### src/rtl/lba_update_issuer.sv
// Buffers host LBA requests in a small FIFO, optionally drops back-to-back
// duplicates, and issues them to the cache as spaced one-cycle update pulses.
module lba_update_issuer #(
    parameter int DEPTH      = 8,
    parameter int GAP_CYCLES = 4,
    parameter bit DEDUP      = 1'b1
) (
    input  logic                     clk_2x,
    input  logic                     rst_2x,
    input  logic                     in_lba_valid,
    output logic                     in_lba_ready,
    input  logic [31:0]              in_LBA,
    output logic [31:0]              out_LBA,
    output logic                     out_update_cache_2x,
    output logic [$clog2(DEPTH):0]   out_fifo_count,
    output logic [15:0]              out_drop_cnt
);

    localparam int AW = $clog2(DEPTH);
    localparam int CW = (GAP_CYCLES > 2) ? $clog2(GAP_CYCLES - 1) : 1;
    localparam logic [AW:0]   FULL_CNT = DEPTH[AW:0];
    localparam logic [CW-1:0] GAP_LOAD = CW'(GAP_CYCLES - 2);
    localparam logic [CW-1:0] GAP_ONE  = CW'(1);
    localparam bit            HAS_WAIT = (GAP_CYCLES > 2);

    typedef enum logic [1:0] {
        ST_IDLE  = 2'd0,
        ST_ISSUE = 2'd1,
        ST_WAIT  = 2'd2
    } state_t;

    logic [31:0]   r_mem [DEPTH];
    logic [AW-1:0] r_wr_ptr;
    logic [AW-1:0] r_rd_ptr;
    logic [AW:0]   r_count;
    logic          r_last_vld;
    logic [31:0]   r_last_lba;
    logic [15:0]   r_drop_cnt;
    logic [31:0]   r_out_lba;
    logic          r_strobe;
    logic [CW-1:0] r_gap;
    state_t        r_state;

    state_t        w_state_nxt;
    logic          w_accept;
    logic          w_drop;
    logic          w_push;
    logic          w_pop;
    logic          w_nonempty;
    logic          w_strobe_nxt;
    logic [31:0]   w_lba_nxt;
    logic [CW-1:0] w_gap_nxt;

    assign in_lba_ready        = (r_count < FULL_CNT);
    assign w_nonempty          = (r_count != '0);
    assign w_accept            = in_lba_valid && in_lba_ready;
    // Dedup compares against the last accepted beat, whether it was pushed or dropped
    assign w_drop              = w_accept && DEDUP && r_last_vld && (in_LBA == r_last_lba);
    assign w_push              = w_accept && !w_drop;
    assign out_LBA             = r_out_lba;
    assign out_update_cache_2x = r_strobe;
    assign out_fifo_count      = r_count;
    assign out_drop_cnt        = r_drop_cnt;

    // FIFO storage write port
    always_ff @(posedge clk_2x) begin
        if (w_push) begin
            r_mem[r_wr_ptr] <= in_LBA;
        end
    end

    // FIFO pointers, occupancy, dedup history and drop counter
    always_ff @(posedge clk_2x) begin
        if (rst_2x) begin
            r_wr_ptr   <= '0;
            r_rd_ptr   <= '0;
            r_count    <= '0;
            r_last_vld <= 1'b0;
            r_last_lba <= 32'h0000_0000;
            r_drop_cnt <= 16'h0000;
        end else begin
            if (w_push) begin
                r_wr_ptr <= r_wr_ptr + 1'b1;
            end
            if (w_pop) begin
                r_rd_ptr <= r_rd_ptr + 1'b1;
            end
            if (w_push && !w_pop) begin
                r_count <= r_count + 1'b1;
            end else if (w_pop && !w_push) begin
                r_count <= r_count - 1'b1;
            end
            if (w_accept) begin
                r_last_lba <= in_LBA;
                r_last_vld <= 1'b1;
            end
            if (w_drop && (r_drop_cnt != 16'hFFFF)) begin
                r_drop_cnt <= r_drop_cnt + 16'd1;
            end
        end
    end

    // Issue FSM state register
    always_ff @(posedge clk_2x) begin
        if (rst_2x) begin
            r_state <= ST_IDLE;
        end else begin
            r_state <= w_state_nxt;
        end
    end

    // Issue FSM next-state logic
    always_comb begin
        w_state_nxt = r_state;
        case (r_state)
            ST_IDLE: begin
                if (w_nonempty) w_state_nxt = ST_ISSUE;
                else            w_state_nxt = ST_IDLE;
            end
            ST_ISSUE: begin
                if (HAS_WAIT) w_state_nxt = ST_WAIT;
                else          w_state_nxt = ST_IDLE;
            end
            ST_WAIT: begin
                // Leaving at count 1 lands the next pop exactly GAP_CYCLES after the last
                if (r_gap <= GAP_ONE) w_state_nxt = ST_IDLE;
                else                  w_state_nxt = ST_WAIT;
            end
            default: w_state_nxt = ST_IDLE;
        endcase
    end

    // Issue FSM output decode: pop, strobe, LBA and gap counter next values
    always_comb begin
        w_pop        = 1'b0;
        w_strobe_nxt = 1'b0;
        w_lba_nxt    = r_out_lba;
        w_gap_nxt    = r_gap;
        case (r_state)
            ST_IDLE: begin
                if (w_nonempty) begin
                    w_pop        = 1'b1;
                    w_strobe_nxt = 1'b1;
                    w_lba_nxt    = r_mem[r_rd_ptr];
                end else begin
                    w_pop        = 1'b0;
                end
            end
            ST_ISSUE: begin
                w_gap_nxt = GAP_LOAD;
            end
            ST_WAIT: begin
                if (r_gap != '0) w_gap_nxt = r_gap - GAP_ONE;
                else             w_gap_nxt = '0;
            end
            default: begin
                w_gap_nxt = '0;
            end
        endcase
    end

    // Registered cache-facing outputs and gap counter
    always_ff @(posedge clk_2x) begin
        if (rst_2x) begin
            r_out_lba <= 32'h0000_0000;
            r_strobe  <= 1'b0;
            r_gap     <= '0;
        end else begin
            r_out_lba <= w_lba_nxt;
            r_strobe  <= w_strobe_nxt;
            r_gap     <= w_gap_nxt;
        end
    end

endmodule

### config.mk
export PLATFORM = asap7
export DESIGN_NAME = lba_update_issuer
export DESIGN_NICKNAME = d
export VERILOG_FILES = /design/src/rtl/lba_update_issuer.sv
export SDC_FILE = /design/constraint.sdc
export NUM_CORES = 1
export LEC_CHECK = 0
export BUFFER_PORTS_ARGS = -buffer_cell BUFx4_ASAP7_75t_R
export CAP_MARGIN = 10
export CORE_ASPECT_RATIO = 0.9
export CORE_MARGIN = 1
export CORE_UTILIZATION = 30
export CORNER = TC
export CTS_BUF_LIST = BUFx2_ASAP7_75t_R BUFx4_ASAP7_75t_R BUFx8_ASAP7_75t_R
export DETAILED_ROUTE_END_ITERATION = 10
export MAX_ROUTING_LAYER = M5
export PLACE_DENSITY = 0.53
export SYNTH_ARGS = -nofsm -noshare
export SYNTH_HDL_FRONTEND = slang
export SYNTH_SLANG_ARGS = --single-unit
### constraint.sdc
# times in ps, capacitances in fF
create_clock -name clk_2x -period 560 [get_ports clk_2x]
set_input_delay 112 -clock clk_2x [delete_from_list [all_inputs] [get_ports clk_2x]]
set_output_delay 112 -clock clk_2x [all_outputs]
set_load 1 [all_outputs]
### asap7_excerpts/config.mk
# From asap7/config.mk (excerpt)
# A value set with ?= is a default, which the design's own settings replace.
export DONT_USE_CELLS          = *x1p*_ASAP7* *xp*_ASAP7*
export DONT_USE_CELLS          += SDF* ICG*
export PLACE_DENSITY ?= 0.60
export MIN_ROUTING_LAYER       ?= M2
export MIN_CLK_ROUTING_LAYER   ?= M4
export MAX_ROUTING_LAYER       ?= M7
### asap7_excerpts/tech.lef
# From asap7/lef/asap7_tech_1x_201209.lef (excerpt)
LAYER M1
  TYPE ROUTING ;
  DIRECTION VERTICAL ;
  PITCH 0.036 ;
  WIDTH 0.018 ;
END M1
LAYER M2
  TYPE ROUTING ;
  DIRECTION HORIZONTAL ;
  WIDTH 0.018 ;
  PITCH 0.045 0.036 ;
END M2
LAYER M3
  TYPE ROUTING ;
  DIRECTION VERTICAL ;
  PITCH 0.036 ;
  WIDTH 0.018 ;
END M3
LAYER M4
  TYPE ROUTING ;
  DIRECTION HORIZONTAL ;
  PITCH 0.048 ;
  WIDTH 0.024 ;
END M4
LAYER M5
  TYPE ROUTING ;
  DIRECTION VERTICAL ;
  PITCH 0.048 ;
  WIDTH 0.024 ;
END M5
LAYER M6
  TYPE ROUTING ;
  DIRECTION HORIZONTAL ;
  PITCH 0.064 ;
  WIDTH 0.032 ;
END M6
LAYER M7
  TYPE ROUTING ;
  DIRECTION VERTICAL ;
  PITCH 0.064 ;
  WIDTH 0.032 ;
  TYPE ROUTING ;
  DIRECTION VERTICAL ;
END M7
# From asap7/lef/asap7sc7p5t_28_R_1x_220121a.lef (excerpt)
SITE asap7sc7p5t
  CLASS CORE ;
  SIZE 0.054 BY 0.270 ;
END asap7sc7p5t
### asap7_excerpts/setRC.tcl
# From asap7/setRC.tcl (excerpt)
# Resistance in kohm and capacitance in fF, per um of wire. Final timing uses extracted values instead.
set_layer_rc -layer M2 -resistance 4.62311E-02 -capacitance 1.84542E-01
set_layer_rc -layer M3 -resistance 3.63251E-02 -capacitance 1.53955E-01
set_layer_rc -layer M4 -resistance 2.03083E-02 -capacitance 1.89434E-01
set_layer_rc -layer M5 -resistance 1.93005E-02 -capacitance 1.71593E-01
set_layer_rc -layer M6 -resistance 1.18619E-02 -capacitance 1.76146E-01
set_layer_rc -layer M7 -resistance 1.25311E-02 -capacitance 1.47030E-01
set_wire_rc -signal -resistance 3.23151E-02 -capacitance 1.73323E-01
set_wire_rc -clock -resistance 5.13971E-02 -capacitance 1.44549E-01
### asap7_excerpts/cells.lib
/* An excerpt, not the whole library; the values are those that the flow read. It holds, for a
   selection of cell families, the type with the most instances after synthesis of the first run. It
   also covers part of the worst setup path after layout of the first run. Delay tables are given
   for some arcs of that path. Of an arc's conditions, only those that set its delay on the path are
   kept. Further tables are examples, with their first few index points only. Units and nominal
   conditions, the same in each file, are given once. Everything else is left out. */
/* asap7/lib/NLDM/asap7sc7p5t_INVBUF_RVT_TT_nldm_220122.lib.gz */
library (asap7sc7p5t_INVBUF_RVT_TT_nldm_211120) {
  delay_model : table_lookup;
  capacitive_load_unit (1,ff);
  leakage_power_unit : "1pW";
  time_unit : "1ps";
  voltage_unit : "1V";
  input_threshold_pct_fall : 50;
  input_threshold_pct_rise : 50;
  nom_temperature : 25;
  nom_voltage : 0.7;
  output_threshold_pct_fall : 50;
  output_threshold_pct_rise : 50;
  slew_lower_threshold_pct_fall : 10;
  slew_lower_threshold_pct_rise : 10;
  slew_upper_threshold_pct_fall : 90;
  slew_upper_threshold_pct_rise : 90;
  operating_conditions (PVT_0P7V_25C) {
    process : 1;
    temperature : 25;
    voltage : 0.7;
  }
  lu_table_template (delay_template_7x7_x1) {
    variable_1 : input_net_transition;
    variable_2 : total_output_net_capacitance;
  }
  cell (BUFx2_ASAP7_75t_R) {
    area : 0.0729;
    leakage_power () {
      value : 136.426;
    }
    pin (Y) {
      direction : output;
      function : "A";
    }
    pin (A) {
      direction : input;
      capacitance : 0.534279;
    }
  }
  cell (BUFx3_ASAP7_75t_R) {
    area : 0.08748;
    pin (Y) {
      direction : output;
      function : "A";
      timing () {
        related_pin : "A";
        timing_sense : positive_unate;
        timing_type : combinational;
        cell_rise (delay_template_7x7_x1) {
          index_1 ("5, 10, 20, 40, 80, 160, 320");
          index_2 ("1.44, 2.88, 5.76, 11.52, 23.04, 46.08, 92.16");
          values ( \
            "15.3359, 17.743, 21.9643, 29.8402, 45.2127, 75.7325, 136.685", \
            "17.108, 19.5031, 23.7218, 31.6066, 46.9681, 77.5072, 138.462", \
            "20.3993, 22.7706, 26.961, 34.7612, 50.1283, 80.6707, 141.619", \
            "25.6271, 28.069, 32.3295, 40.228, 55.5787, 85.9752, 146.954", \
            "32.6833, 35.2581, 39.5581, 47.4627, 62.842, 93.3083, 154.336", \
            "41.9449, 44.8229, 49.3642, 57.2867, 72.6131, 103.187, 164.469", \
            "53.6869, 56.99, 62.0785, 70.2437, 85.4655, 115.86, 176.886" \
          );
        }
      }
    }
    pin (A) {
      direction : input;
      capacitance : 0.62959;
    }
  }
  cell (INVx1_ASAP7_75t_R) {
    area : 0.04374;
    leakage_power () {
      value : 51.1588;
    }
    pin (Y) {
      direction : output;
      function : "!A";
    }
    pin (A) {
      direction : input;
      capacitance : 0.619928;
    }
  }
}
/* asap7/lib/NLDM/asap7sc7p5t_OA_RVT_TT_nldm_211120.lib.gz */
library (asap7sc7p5t_OA_RVT_TT_nldm_211120) {
  power_lut_template (power_template_7x7_x1) {
    variable_1 : input_transition_time;
    variable_2 : total_output_net_capacitance;
  }
  cell (OA21x2_ASAP7_75t_R) {
    area : 0.10206;
    leakage_power () {
      value : 177.822;
    }
    pin (Y) {
      direction : output;
      function : "(A1 * B) + (A2 * B)";
      internal_power () {
        related_pin : "B";
        when : "(!A1 * A2)";
        rise_power (power_template_7x7_x1) {
          index_1 ("5, 10, 20");
          index_2 ("1.44, 2.88, 5.76");
          values ( \
            "0.171632, 0.179926, 0.188341", \
            "0.167973, 0.176017, 0.184647", \
            "0.163838, 0.167562, 0.176935" \
          );
        }
      }
    }
    pin (A1) {
      direction : input;
      capacitance : 0.554684;
    }
    pin (A2) {
      direction : input;
      capacitance : 0.584891;
    }
    pin (B) {
      direction : input;
      capacitance : 0.572654;
    }
  }
}
/* asap7/lib/NLDM/asap7sc7p5t_SEQ_RVT_TT_nldm_220123.lib */
library (asap7sc7p5t_SEQ_RVT_TT_nldm_220123) {
  power_lut_template (passive_power_template_7x1) {
    variable_1 : input_transition_time;
  }
  cell (DFFHQNx1_ASAP7_75t_R) {
    area : 0.2916;
    leakage_power () {
      value : 229.737;
    }
    pin (QN) {
      direction : output;
      function : "IQN";
    }
    pin (CLK) {
      direction : input;
      capacitance : 0.474736;
      internal_power () {
        when : "(!D * !QN)";
        fall_power (passive_power_template_7x1) {
          index_1 ("5, 10, 20");
          values ( \
            "0.573837, 0.570405, 0.564506" \
          );
        }
      }
    }
    pin (D) {
      direction : input;
      capacitance : 0.558822;
    }
    ff (IQN,IQNN) {
      clocked_on : "CLK";
      next_state : "!D";
    }
  }
}
/* asap7/lib/NLDM/asap7sc7p5t_SIMPLE_RVT_TT_nldm_211120.lib.gz */
library (asap7sc7p5t_SIMPLE_RVT_TT_nldm_211120) {
  lu_table_template (delay_template_7x7_x1) {
    variable_1 : input_net_transition;
    variable_2 : total_output_net_capacitance;
  }
  cell (NAND2x1_ASAP7_75t_R) {
    area : 0.08748;
    leakage_power () {
      value : 91.2355;
    }
    pin (Y) {
      direction : output;
      function : "(!A) + (!B)";
    }
    pin (A) {
      direction : input;
      capacitance : 0.990183;
    }
    pin (B) {
      direction : input;
      capacitance : 0.990331;
    }
  }
  cell (XOR2x2_ASAP7_75t_R) {
    area : 0.16038;
    pin (Y) {
      direction : output;
      function : "(A * !B) + (!A * B)";
      timing () {
        related_pin : "B";
        timing_sense : negative_unate;
        timing_type : combinational;
        when : "A";
        cell_rise (delay_template_7x7_x1) {
          index_1 ("5, 10, 20, 40, 80, 160, 320");
          index_2 ("1.44, 2.88, 5.76, 11.52, 23.04, 46.08, 92.16");
          values ( \
            "32.5345, 36.3248, 42.84, 54.7157, 77.7193, 123.356, 214.509", \
            "34.2749, 38.0655, 44.5554, 56.4433, 79.4343, 125.095, 216.234", \
            "37.7394, 41.5295, 48.0387, 59.902, 82.9035, 128.555, 219.702", \
            "43.6157, 47.4716, 53.9766, 65.8144, 88.7999, 134.452, 225.6", \
            "52.0016, 55.7896, 62.2897, 74.1808, 97.1982, 142.854, 233.986", \
            "63.9462, 67.7605, 74.2719, 86.1931, 109.219, 154.952, 246.014", \
            "81.2097, 85.0174, 91.5746, 103.507, 126.559, 172.199, 263.328" \
          );
        }
      }
    }
    pin (A) {
      direction : input;
      capacitance : 0.920837;
    }
    pin (B) {
      direction : input;
      capacitance : 0.972031;
    }
  }
}
=== Use of the excerpt's cells after synthesis of the first run ===
{| class="wikitable"
|+ Cells by type
! cell !! number !! area (um^2)
|-
| NAND2x1 || 363 || 31.755
|-
| DFFHQNx1 || 352 || 102.643
|-
| OA21x2 || 328 || 33.476
|-
| INVx1 || 164 || 7.173
|-
| BUFx2 || 113 || 8.238
|-
| BUFx3 || 34 || 2.974
|-
| XOR2x2 || 29 || 4.651
|-
| other types (26) || 483 || 49.237
|-
| all cells || 1866 || 240.147
|}

=== Cell delays on the worst setup path of the routed design of the first run ===
With extracted wires. A load is pins plus wire; the timer also models wire resistance, so a delay can differ from the table's value at that load.

* Path type: flip-flop to flip-flop
* Launch clock arrival: 84.1 ps

{| class="wikitable"
|+ Arc by arc
! cell !! timing arc !! edges !! input wire delay (ps) !! input slew (ps) !! fanout !! load capacitance (fF) !! arc delay (ps) !! output arrival (ps)
|-
| DFFHQNx1 || CLK->QN || rise->fall || 0.0 || 15.2 || 2 || 2.04 || 57.5 || 141.6
|-
| XOR2x2 || B->Y || fall->rise || 0.1 || 29.9 || 1 || 0.79 || 38.9 || 180.6
|-
| AND4x1 || D->Y || rise->rise || 0.1 || 10.0 || 1 || 1.10 || 32.6 || 213.3
|-
| AND5x1 || E->Y || rise->rise || 0.2 || 17.8 || 1 || 1.64 || 46.0 || 259.5
|-
| AND4x1 || D->Y || rise->rise || 0.3 || 24.0 || 10 || 6.75 || 59.4 || 319.2
|-
| OR5x1 || E->Y || rise->rise || 1.0 || 68.4 || 2 || 1.40 || 40.1 || 360.3
|-
| BUFx3 || A->Y || rise->rise || 0.1 || 18.7 || 40 || 40.06 || 58.9 || 419.3
|-
| OA21x2 || A2->Y || rise->rise || 29.5 || 160.4 || 1 || 0.68 || 44.9 || 493.7
|}

* Arrival: 493.7 ps
* Required time: 631.4 ps
* Path slack: 137.7 ps

==> qor.yml, run 1 <==
clock_network:
  cts.clk_slew.worst_paths_ps: 15
  cts_setup_buffers: 0
  ctsHoldBuffers: 0
  root_buffer: "BUFx8"
  cts.path.max_buffers: 3
  cts_buffers: 45
  cts_sinks: 352
  clk_latency_ps: 86
  cts_resized: 0
  cts_tree: "done"
  htreeDepth: 2
synthesis:
  yosysSeqAreaShare_pct: 42.7
  yosys-top-cells-area: "DFFHQNx1 (43%), OA21x2 (14%), NAND2x1 (13%)"
  synthCells: 1866
  postSynthAreaPerCell_sq_um: 0.129
  yosysMostFrequentCell: "NAND2x1"
  synth_area_sq_um: 240
  postSynth.asyncResetShare_pct: 0
  synth.top_cell.area_share_pct: 42.7
  synth_ff_type: "DFFHQNx1"
  ys_ff_latch: 352
  ys_warn_count: 1
  syn-num-nets: 1902
  yosys-top-cells-count: "NAND2x1 (363), DFFHQNx1 (352), OA21x2 (328), INVx1 (164), OA211x2 (136)"
  synth_top_area_cell: "DFFHQNx1"
  synthDistinctLibCells: 33
grt:
  grt_pass1_vias: 14112
  grt_max_degree: 195
  grt_usage_pct: 8.52
  grt_pass1_wl_mm: 7.68
  grt_overflow: 0
timing:
  timing.fmax_mhz: 2370
  worst_pin_slew_ps: 279
  setup_viol: 0
  setup_tns_ps: 0
  period_share_pct: 75.4
  clock_skew_ps: 6.59
  period_minus_slack_ps: 422
  slew_violations: 0
  hold_violations: 0
  max_slew_margin_pct: 12.8
  rsz0062_at_grt: "no"
pwr:
  p_seq_share_pct: 40.3
  power.clock.fraction_pct: 20.2
  worst_ir_drop_vdd_mv: 5.46
  switching_share_pct: 30.7
  leakage_nw: 240
  cellPowerDensity_nw_per_um2: 12300
  power.internal_mw: 2.19
  power_frac_comb_pct: 39.6
  p_switching_mw: 0.970
final_layout:
  nets: 1896
  multi_input_area_sq_um: 117
  drive_gt1_share_pct: 41.3
  finalNonFillerCells: 2141
  nFillCells: 3653
  syn_to_final_growth_pct: 6.93
  antenna_cells: 0
  ff_latch_area_sq_um: 103
placement:
  place_hpwl_mm: 2.94
  port_buffers: 88
  gp_congestion: 0.571
  placed_cells: 2061
drt:
  ant_nets: 0
  wl_per_cell_um: 2.36
  first_pass_iters: 4
  wl_mm: 5.06
  vias: 15476
  via_per_inst: 7.23
  drc_errors: 0
  drtIter0Drc: 294
worst_setup_path:
  worst-setup-path-type: "register to register"
  slowest_delay_ps: 59
  endpoint_kind: "register"
  path_cells: "XOR2x2 > AND4x1 > AND5x1 > AND4x1 > OR5x1 > BUFx3 > OA21x2"
  worst-r2r-setup-slack_ps: 138
  crit_fanout: 40
  crit_arrival_ps: 494
  crit_top_cell: "AND4x1"
  critPathSlowestCell: "AND4x1"
  critPathLaunchType: "register"
  required_ps: 631
floorplanning:
  io_pins: 89
  initial_core_util_pct: 30.2
  die_width_um: 31.8
  core-area_sq_um: 795
  fp.dieH_um: 28.8
  core.rowCount: 99
  die-area_sq_um: 918
job:
  max_cap_viol_count: 0
worst_hold_path:
  hold_class: "register to register"
run_status:
  status: "finished, final reports clean"
## per-stage QoR
step,total power [mW],hold slack (ps),util (%),worst slack [ps],cell area (sq um)
2_1_floorplan,2.41,54.1,-,91.4,240
3_3_place_gp,2.55,56.4,30.9,57.6,245
3_5_place_dp,2.55,56.4,30.9,55.5,245
4_1_cts,3.18,56.6,32.3,144,257
5_1_grt,3.28,58.5,32.3,124,257
6_report,3.16,56.4,32.3,138,257
## layout by cell type, fill, tap and decap left out, drive strengths merged
cell type / netlist / final
AND2: 75 / 75
AND3: 9 / 9
AND4: 12 / 12
AND5: 4 / 4
AO21: 72 / 72
AOI21: 6 / 6
AOI211: 3 / 3
AOI221: 1 / 1
BUF: 167 / 186
DFFHQN: 352 / 352
FA: 1 / 1
INV: 164 / 172
NAND2: 364 / 364
NAND3: 1 / 1
NOR2: 67 / 67
NOR3: 2 / 2
OA21: 328 / 328
OA211: 136 / 136
OAI21: 5 / 5
OAI22: 1 / 1
OR2: 6 / 6
OR3: 41 / 41
OR4: 6 / 6
OR5: 8 / 8
XNOR2: 6 / 6
XOR2: 29 / 29
## final timing paths
| path | from | endpoint | depth (start not counted) |
|---|---|---|---|
| worst max-delay path | r_last_lba[31]$_SDFFE_PP0P_ | r_mem[5][28]$_DFFE_PP_ | 7 |
| worst min-delay path | out_drop_cnt[15]$_SDFFE_PP0P_ | out_drop_cnt[15]$_SDFFE_PP0P_ | 1 |
| worst max register to register | r_last_lba[31]$_SDFFE_PP0P_ | r_mem[5][28]$_DFFE_PP_ | 7 |
| worst min register to register | out_drop_cnt[15]$_SDFFE_PP0P_ | out_drop_cnt[15]$_SDFFE_PP0P_ | 1 |
## power groups by stage
stage	combinational, mW	sequential [mW]	clock (mW)
2_1_floorplan	1.13	1.28	0
3_3_place_gp	1.25	1.30	0
3_5_place_dp	1.25	1.30	0
4_1_cts	1.26	1.27	0.649
5_1_grt	1.32	1.28	0.674
6_report	1.25	1.27	0.636
## metal layers
metal | GRT usage [%] | vias to the layer above | routed length [um]
M1 | - | 6103 | -
M2 | 16.5 | 8749 | 2360
M3 | 12.5 | 497 | 2290
M4 | 1.26 | 127 | 250
M5 | 1.63 | 0 | 161
M6 | - | 0 | 0
M7 | - | - | 0
## flip-flops by register name (all words and copies together), names as in the netlist
name,flops
out_LBA,32
out_drop_cnt,16
out_fifo_count,4
out_update_cache_2x,1
r_gap,2
r_last_lba,32
r_last_vld,1
r_mem,256
r_rd_ptr,3
r_state,2
r_wr_ptr,3
## cell type report
type / count / share of cell area, %
sequential: 352 / 40.0
clock inverter: 8 / 0.210
inverter: 164 / 2.80
multi-input combinational: 1183 / 45.4
clock buffer: 72 / 4.19
tap: 248 / 2.82
timing repair buffer: 114 / 4.59
## worst max-delay path, delay by kind of cell (launching register included)
family | cells | cell delay, ps
AO/OA/AOI/OAI | 1 | 45
AND/OR/NAND/NOR | 4 | 178
XOR/XNOR | 1 | 39
buffers and inverters | 1 | 59
flip-flops | 1 | 57
## logic make-up (layout without fill, tap and decap cells)
family / count (synthesis) / after routing / synth area share [%]
AOI/OAI and AO/OA: 552 / 552 / 24.1
xor gates and xnor gates: 35 / 35 / 2.34
adders and majority gates: 1 / 1 / 0.0850
buffers and inverters: 331 / 358 / 8.71
DFF: 352 / 352 / 42.7
and+or+nand+nor: 595 / 595 / 22.1
Note: power is estimated with default switching activity, not from simulation.
==> run 2: changes to the inputs <==
Settings changed: ABC_AREA from default to 1.
Clock period 560 ps to 400 ps, I/O delays scaled along.
==> qor.yml, run 2 <==
floorplanning:
  die_width_um: 32.2  # +1.1%
  die-area_sq_um: 938  # +2.2%
  io_pins: 89  # unchanged
  core-area_sq_um: 814  # +2.3%
  fp.dieH_um: 29.2  # +1.1%
  core.rowCount: 100  # +1.0%
  initial_core_util_pct: 30.2  # about the same
final_layout:
  multi_input_area_sq_um: 126  # +7.9%
  top_register: "r_mem"
  largest_reg_flops: 256  # unchanged
  antenna_cells: 0  # unchanged
  drive_gt1_share_pct: 19.7  # -22 points
  nets: 1937  # +2.2%
  nFillCells: 3610  # -1.2%
  finalNonFillerCells: 2178  # +1.7%
  final_common_cell: "AO21x1"
  ff_latch_area_sq_um: 103  # about the same
  syn_to_final_growth_pct: 8.60
  mostFrequentLayoutCells: "AO21x1 (424), DFFHQNx1 (350), OAI21x1 (199)"
placement:
  placed_cells: 2107  # +2.2%
  port_buffers: 88  # unchanged
  gp_congestion: 0.602  # +5.4%
  place_hpwl_mm: 4.06  # +38%
timing:
  clock_skew_ps: 5.37  # -1.22 ps
  rsz0062_at_grt: "no"
  whs_ps: 40.0  # -16.4 ps
  max_slew_margin_pct: 44.5  # +32 points
  slew_violations: 0  # unchanged
  worst_pin_slew_ps: 178  # -101 ps
  timing.fmax_mhz: 2660  # +12%
  setup_tns_ps: 0  # unchanged
  hold_violations: 0  # unchanged
  period_share_pct: 94.1  # +19 points
  period_minus_slack_ps: 376  # -46.1 ps
  setup_viol: 0  # unchanged
worst_setup_path:
  critPathLaunchType: "register"
  required_ps: 468  # -163 ps
  worst-r2r-setup-slack_ps: 24  # -114 ps
  crit_fanout: 42  # +5.0%
  crit_arrival_ps: 444  # -49 ps
  endpoint_kind: "register"
  worst-setup-path-type: "register to register"
clock_network:
  cts_tree: "done"
  clk_latency_ps: 86  # about the same
  cts_setup_buffers: 0  # unchanged
  cts_buffers: 43  # -4.4%
  root_buffer: "BUFx8"
  cts_sinks: 352  # unchanged
  cts.path.max_buffers: 3  # unchanged
  cts_resized: 0  # unchanged
  cts.clk_slew.worst_paths_ps: 15  # about the same
  ctsHoldBuffers: 0  # unchanged
  htreeDepth: 2  # unchanged
drt:
  wl_m4_um: 487  # +95%
  wirelength_m2_mm: 2.74  # +16%
  first_pass_iters: 6  # +2
  vias: 17762  # +15%
  via_per_inst: 8.16  # +13%
  wl_mm: 6.44  # +27%
  ant_nets: 0  # unchanged
  wl_per_cell_um: 2.96  # +25%
  drc_errors: 0  # unchanged
  drtIter0Drc: 429  # +46%
  m3_length_mm: 3.05  # +33%
grt:
  grt_overflow: 0  # unchanged
  grt_pass1_wl_mm: 9.51  # +24%
  grt_pass1_vias: 15886  # +13%
  grt_usage_pct: 10.5  # +2.0 points
  grt_max_degree: 70  # -64%
pwr:
  worst_ir_drop_vdd_mv: 4.46  # -18%
  p_switching_mw: 1.53  # +57%
  power.clock.fraction_pct: 18.7  # -1.5 points
  totalPowerFinal_mw: 4.50  # +42%
  leakage_nw: 229  # -4.5%
  power_frac_comb_pct: 40.3  # +0.7 points
  p_seq_share_pct: 41.0  # +0.7 points
  power.internal_mw: 2.97  # +36%
  switching_share_pct: 34.0  # +3.2 points
  cellPowerDensity_nw_per_um2: 16800  # +37%
synthesis:
  synth_ff_type: "DFFHQNx1"
  yosysMostFrequentCell: "AO21x1"
  synth_area_sq_um: 246  # +2.4%
  syn-num-nets: 1897  # -0.26%
  synth.top_cell.area_share_pct: 41.7  # -0.99 points
  ys_warn_count: 1  # unchanged
  yosysSeqAreaShare_pct: 41.7  # -0.99 points
  postSynthAreaPerCell_sq_um: 0.132  # +2.7%
  synthDistinctLibCells: 29  # -12%
  synth_top_area_cell: "DFFHQNx1"
  yosys-top-cells-area: "DFFHQNx1 (42%), AO21x1 (15%), OAI21x1 (9.4%)"
  yosys-top-cells-count: "AO21x1 (425), DFFHQNx1 (352), OAI21x1 (199), OR3x1 (134), NAND2x1 (131)"
  ys_ff_latch: 352  # unchanged
  synthCells: 1861  # -0.27%
  postSynth.asyncResetShare_pct: 0  # unchanged
worst_hold_path:
  hold_class: "primary input to register"
job:
  max_cap_viol_count: 0  # unchanged
run_status:
  status: "finished, final reports clean"
==> run 2: changes by cell type after synthesis, moves of 17 or more <==
| cell | previous run | this run |
|---|---|---|
| AO21x1 | 72 | 425 |
| OA21x2 | 328 | 15 |
| NAND2x1 | 363 | 131 |
| OAI21x1 | 5 | 199 |
| OR3x1 | 41 | 134 |
| AOI21x1 | 6 | 76 |
| OA211x2 | 136 | 66 |
| AND2x2 | 75 | 9 |
| INVx1 | 164 | 111 |
| AO221x1 | 0 | 32 |
| XNOR2x2 | 6 | 23 |
==> run 2: power by group through the flow <==
| stage | Combinational [mW] | Sequential (mW) | Clock [mW] |
|---|---|---|---|
| floorplan | 1.55 | 1.86 | 0 |
| global placement | 1.80 | 1.88 | 0 |
| detailed placement | 1.81 | 1.88 | 0 |
| CTS | 1.82 | 1.84 | 0.854 |
| global route | 1.90 | 1.86 | 0.891 |
| finish | 1.81 | 1.84 | 0.843 |
==> run 2: critical path, stage by stage (launching register included) <==
cell and delay (ps):
DFFHQNx1 60, XNOR2x2 42, NOR2x1 12, NAND2x1 10
NOR2x1 15, BUFx3 21, NAND3x1 12, OAI21x1 35
NOR2x2 34, BUFx6f 34, AO21x1 43, OAI21x1 9
==> run 2: routing by layer <==
| metal | GRT usage, % | up-vias | share of wire, % |
|---|---|---|---|
| M7 | - | - | 0 |
| M6 | - | 0 | 0 |
| M5 | 1.53 | 0 | 2.5 |
| M4 | 1.55 | 157 | 7.6 |
| M3 | 15.9 | 1018 | 47 |
| M2 | 20.2 | 10053 | 43 |
| M1 | - | 6534 | - |
==> run 2: area by class of cell <==
class	count	share of cell area (%)
Clock inverter	3	0.0710
Inverter	115	1.92
Tap cell	251	2.74
Sequential cell	352	38.5
Multi-Input combinational cell	1236	47.1
Clock buffer	68	3.77
Timing Repair Buffer	153	5.93
==> run 2: kinds of logic after synthesis <==
| group | after synthesis | synth area share (%) |
|---|---|---|
| xor gates and xnor gates | 44 | 2.87 |
| adders and majority gates | 1 | 0.0830 |
| AOI/OAI and AO/OA | 816 | 34.0 |
| DFF | 352 | 41.7 |
| buffers and inverters | 273 | 7.09 |
| and+or+nand+nor | 375 | 14.2 |
==> run 2: path summary, 6_finish.rpt <==
check	startpoint	end	cells after the start
max	r_last_lba[24]$_SDFFE_PP0P_	r_mem[1][2]$_DFFE_PP_	11
min	rst_2x	r_last_vld$_SDFFE_PP0P_	2
max reg2reg	r_last_lba[24]$_SDFFE_PP0P_	r_mem[1][2]$_DFFE_PP_	11
min reg2reg	r_gap[0]$_SDFFE_PP0N_	r_gap[0]$_SDFFE_PP0N_	1
==> run 2: per-stage QoR <==
| step | area, sq um | setup WS (ps) | utilization [%] |
|---|---|---|---|
| after floorplan | 246 | 24.0 | - |
| after global placement | 257 | -7.37 | 31.6 |
| after detailed placement | 257 | -9.02 | 31.6 |
| after CTS | 267 | 27.3 | 32.8 |
| after global routing | 267 | 7.98 | 32.8 |
| final | 267 | 23.7 | 32.8 |
==> run 3: changes to the inputs <==
Settings changed: PLACE_DENSITY 0.53 to 0.55, SKIP_CTS_REPAIR_TIMING from default to 1.
==> qor.yml, run 3 (synthesis gave the netlist of run 2 again) <==
final_layout:
  mostFrequentLayoutCells: "AO21x1 (424), DFFHQNx1 (350), OAI21x1 (199)"
  drive_gt1_share_pct: 20.4  # +0.66 points
  largest_reg_flops: 256  # unchanged
  finalNonFillerCells: 2194  # +0.73%
  antenna_cells: 0  # unchanged
  top_register: "r_mem"
  syn_to_final_growth_pct: 9.84
  multi_input_area_sq_um: 126  # unchanged
  nFillCells: 3614  # +0.11%
  stdcell_area_sq_um: 270  # +1.1%
  final_common_cell: "AO21x1"
  nets: 1945  # +0.41%
  ff_latch_area_sq_um: 103  # unchanged
clock_network:
  cts.clk_slew.worst_paths_ps: 16  # about the same
  cts_buffers: 43  # unchanged
  cts_sinks: 352  # unchanged
  htreeDepth: 2  # unchanged
  cts.path.max_buffers: 3  # unchanged
  clk_latency_ps: 86  # about the same
  root_buffer: "BUFx8"
  cts_tree: "done"
worst_hold_path:
  hold_class: "primary input to register"
  hold_path_end: "out_drop_cnt[12]$_SDFFE_PP0P_"
  worstHoldStart: "rst_2x"
  holdPathStages: 2  # unchanged
drt:
  wl_mm: 6.35  # -1.3%
  drc_errors: 0  # unchanged
  wl_per_cell_um: 2.90  # -2.0%
  drtIter0Drc: 375  # -13%
  first_pass_iters: 4  # -2
  ant_nets: 0  # unchanged
  via_per_inst: 8.06  # -1.2%
  vias: 17685  # -0.43%
timing:
  setup_viol: 0  # unchanged
  setup_tns_ps: 0  # unchanged
  period_minus_slack_ps: 383  # +6.41 ps
  timing.fmax_mhz: 2610  # -1.7%
  hold_violations: 0  # unchanged
  period_share_pct: 95.7  # +1.6 points
  slew_violations: 0  # unchanged
  worst_pin_slew_ps: 184  # +6.37 ps
  max_slew_margin_pct: 42.5  # -2.0 points
  rsz0062_at_grt: "no"
  clock_skew_ps: 5.22  # -0.151 ps
worst_setup_path:
  endpoint_kind: "register"
  crit_arrival_ps: 455  # +11 ps
  reg2reg_from: "out_fifo_count[3]$_SDFFE_PP0P_"
  critPathLaunchType: "register"
  r2r.worst_path.cells: 12  # +1
  worst-r2r-setup-slack_ps: 17  # -6 ps
  required_ps: 472  # +4 ps
  r2r-end: "out_fifo_count[2]$_SDFFE_PP0P_"
  worst-setup-path-type: "register to register"
  crit_fanout: 35  # -17%
placement:
  gp_congestion: 0.596  # -0.93%
  place_hpwl_mm: 3.98  # -1.9%
  placed_cells: 2115  # +0.38%
  dpl_cell_area_sq_um: 258  # +0.43%
  port_buffers: 88  # unchanged
grt:
  grt_usage_pct: 10.4  # -0.095 points
  grt_pass1_wl_mm: 9.43  # -0.85%
  grt_overflow: 0  # unchanged
  grt_max_degree: 73  # +4.3%
  grt_pass1_vias: 15941  # +0.35%
run_status:
  status: "finished, final reports clean"
pwr:
  leakage_nw: 234  # +2.2%
  totalPowerFinal_mw: 4.60  # +2.4%
  worst_ir_drop_vdd_mv: 6.08  # +36%
  cellPowerDensity_nw_per_um2: 17000  # +1.2%
floorplanning:
  die-area_sq_um: 938  # unchanged
  core.rowCount: 100  # unchanged
  core-area_sq_um: 814  # unchanged
  io_pins: 89  # unchanged
  fp.dieH_um: 29.2  # unchanged
  die_width_um: 32.2  # unchanged
  initial_core_util_pct: 30.2  # unchanged
job:
  max_cap_viol_count: 0  # unchanged
## run 3: cell count changes in the layout (fill, tap and decap cells not counted)
cell | previous run | this run
BUFx8 | 50 | 63
BUFx2 | 18 | 11
BUFx6f | 18 | 25
INVx2 | 8 | 10
BUFx3 | 46 | 47
INVx3 | 1 | 0
INVx6 | 0 | 1
## run 3: worst max path at each step
stage,from,end,depth (start not counted)
floorplan,out_fifo_count[3]$_SDFFE_PP0P_,out_fifo_count[2]$_SDFFE_PP0P_,14
global route,out_fifo_count[3]$_SDFFE_PP0P_,out_fifo_count[2]$_SDFFE_PP0P_,12
CTS,out_fifo_count[3]$_SDFFE_PP0P_,out_fifo_count[2]$_SDFFE_PP0P_,12
finish,out_fifo_count[3]$_SDFFE_PP0P_,out_fifo_count[2]$_SDFFE_PP0P_,12
global placement,in_LBA[21],out_fifo_count[2]$_SDFFE_PP0P_,13
detailed placement,in_LBA[21],out_fifo_count[2]$_SDFFE_PP0P_,13
## run 3: critical path: stages (launching register included)
cell and delay, ps:
DFFHQNx1 71, NAND2x2 25, NOR2x1 19, NAND3x1 19, NOR2x1 18, BUFx3 22
NAND3x1 20, OAI21x1 28, BUFx3 52, NAND2x1 29, NAND2x1 16, AND2x2 23
NOR2x1 11
## run 3: where the power goes
group	internal (mW)	switching, mW
Clock	0.560	0.391
Combinational	0.836	0.969
Sequential	1.67	0.181
Total	3.06	1.54
## run 3: final cells by class
class | instances | share of cell area (%)
multi-input cells | 1236 | 46.6
repair buffers | 161 | 6.27
clock buffers | 74 | 4.38
clock inverters | 5 | 0.130
inverters | 115 | 1.90
well taps | 251 | 2.71
flip-flops and latches | 352 | 38.0
## run 3: per-stage QoR
step	utilization (%)	hold WS, ps	worst slack [ps]
finish	33.2	43.4	17.3
global route	33.2	38.3	3.10
CTS	33.2	39.2	25.0
detailed placement	31.7	54.0	-7.85
global placement	31.7	52.9	-8.46
floorplan	-	51.4	24.0
## run 3: routing by layer
metal / routed length [um] / global-route usage (%) / vias to the layer above
M7: 0 / - / -
M5: 183 / 1.67 / 0
M4: 492 / 1.46 / 145
M2: 2690 / 20.3 / 10039
M3: 2980 / 15.5 / 943
M1: - / - / 6558
M6: 0 / - / 0
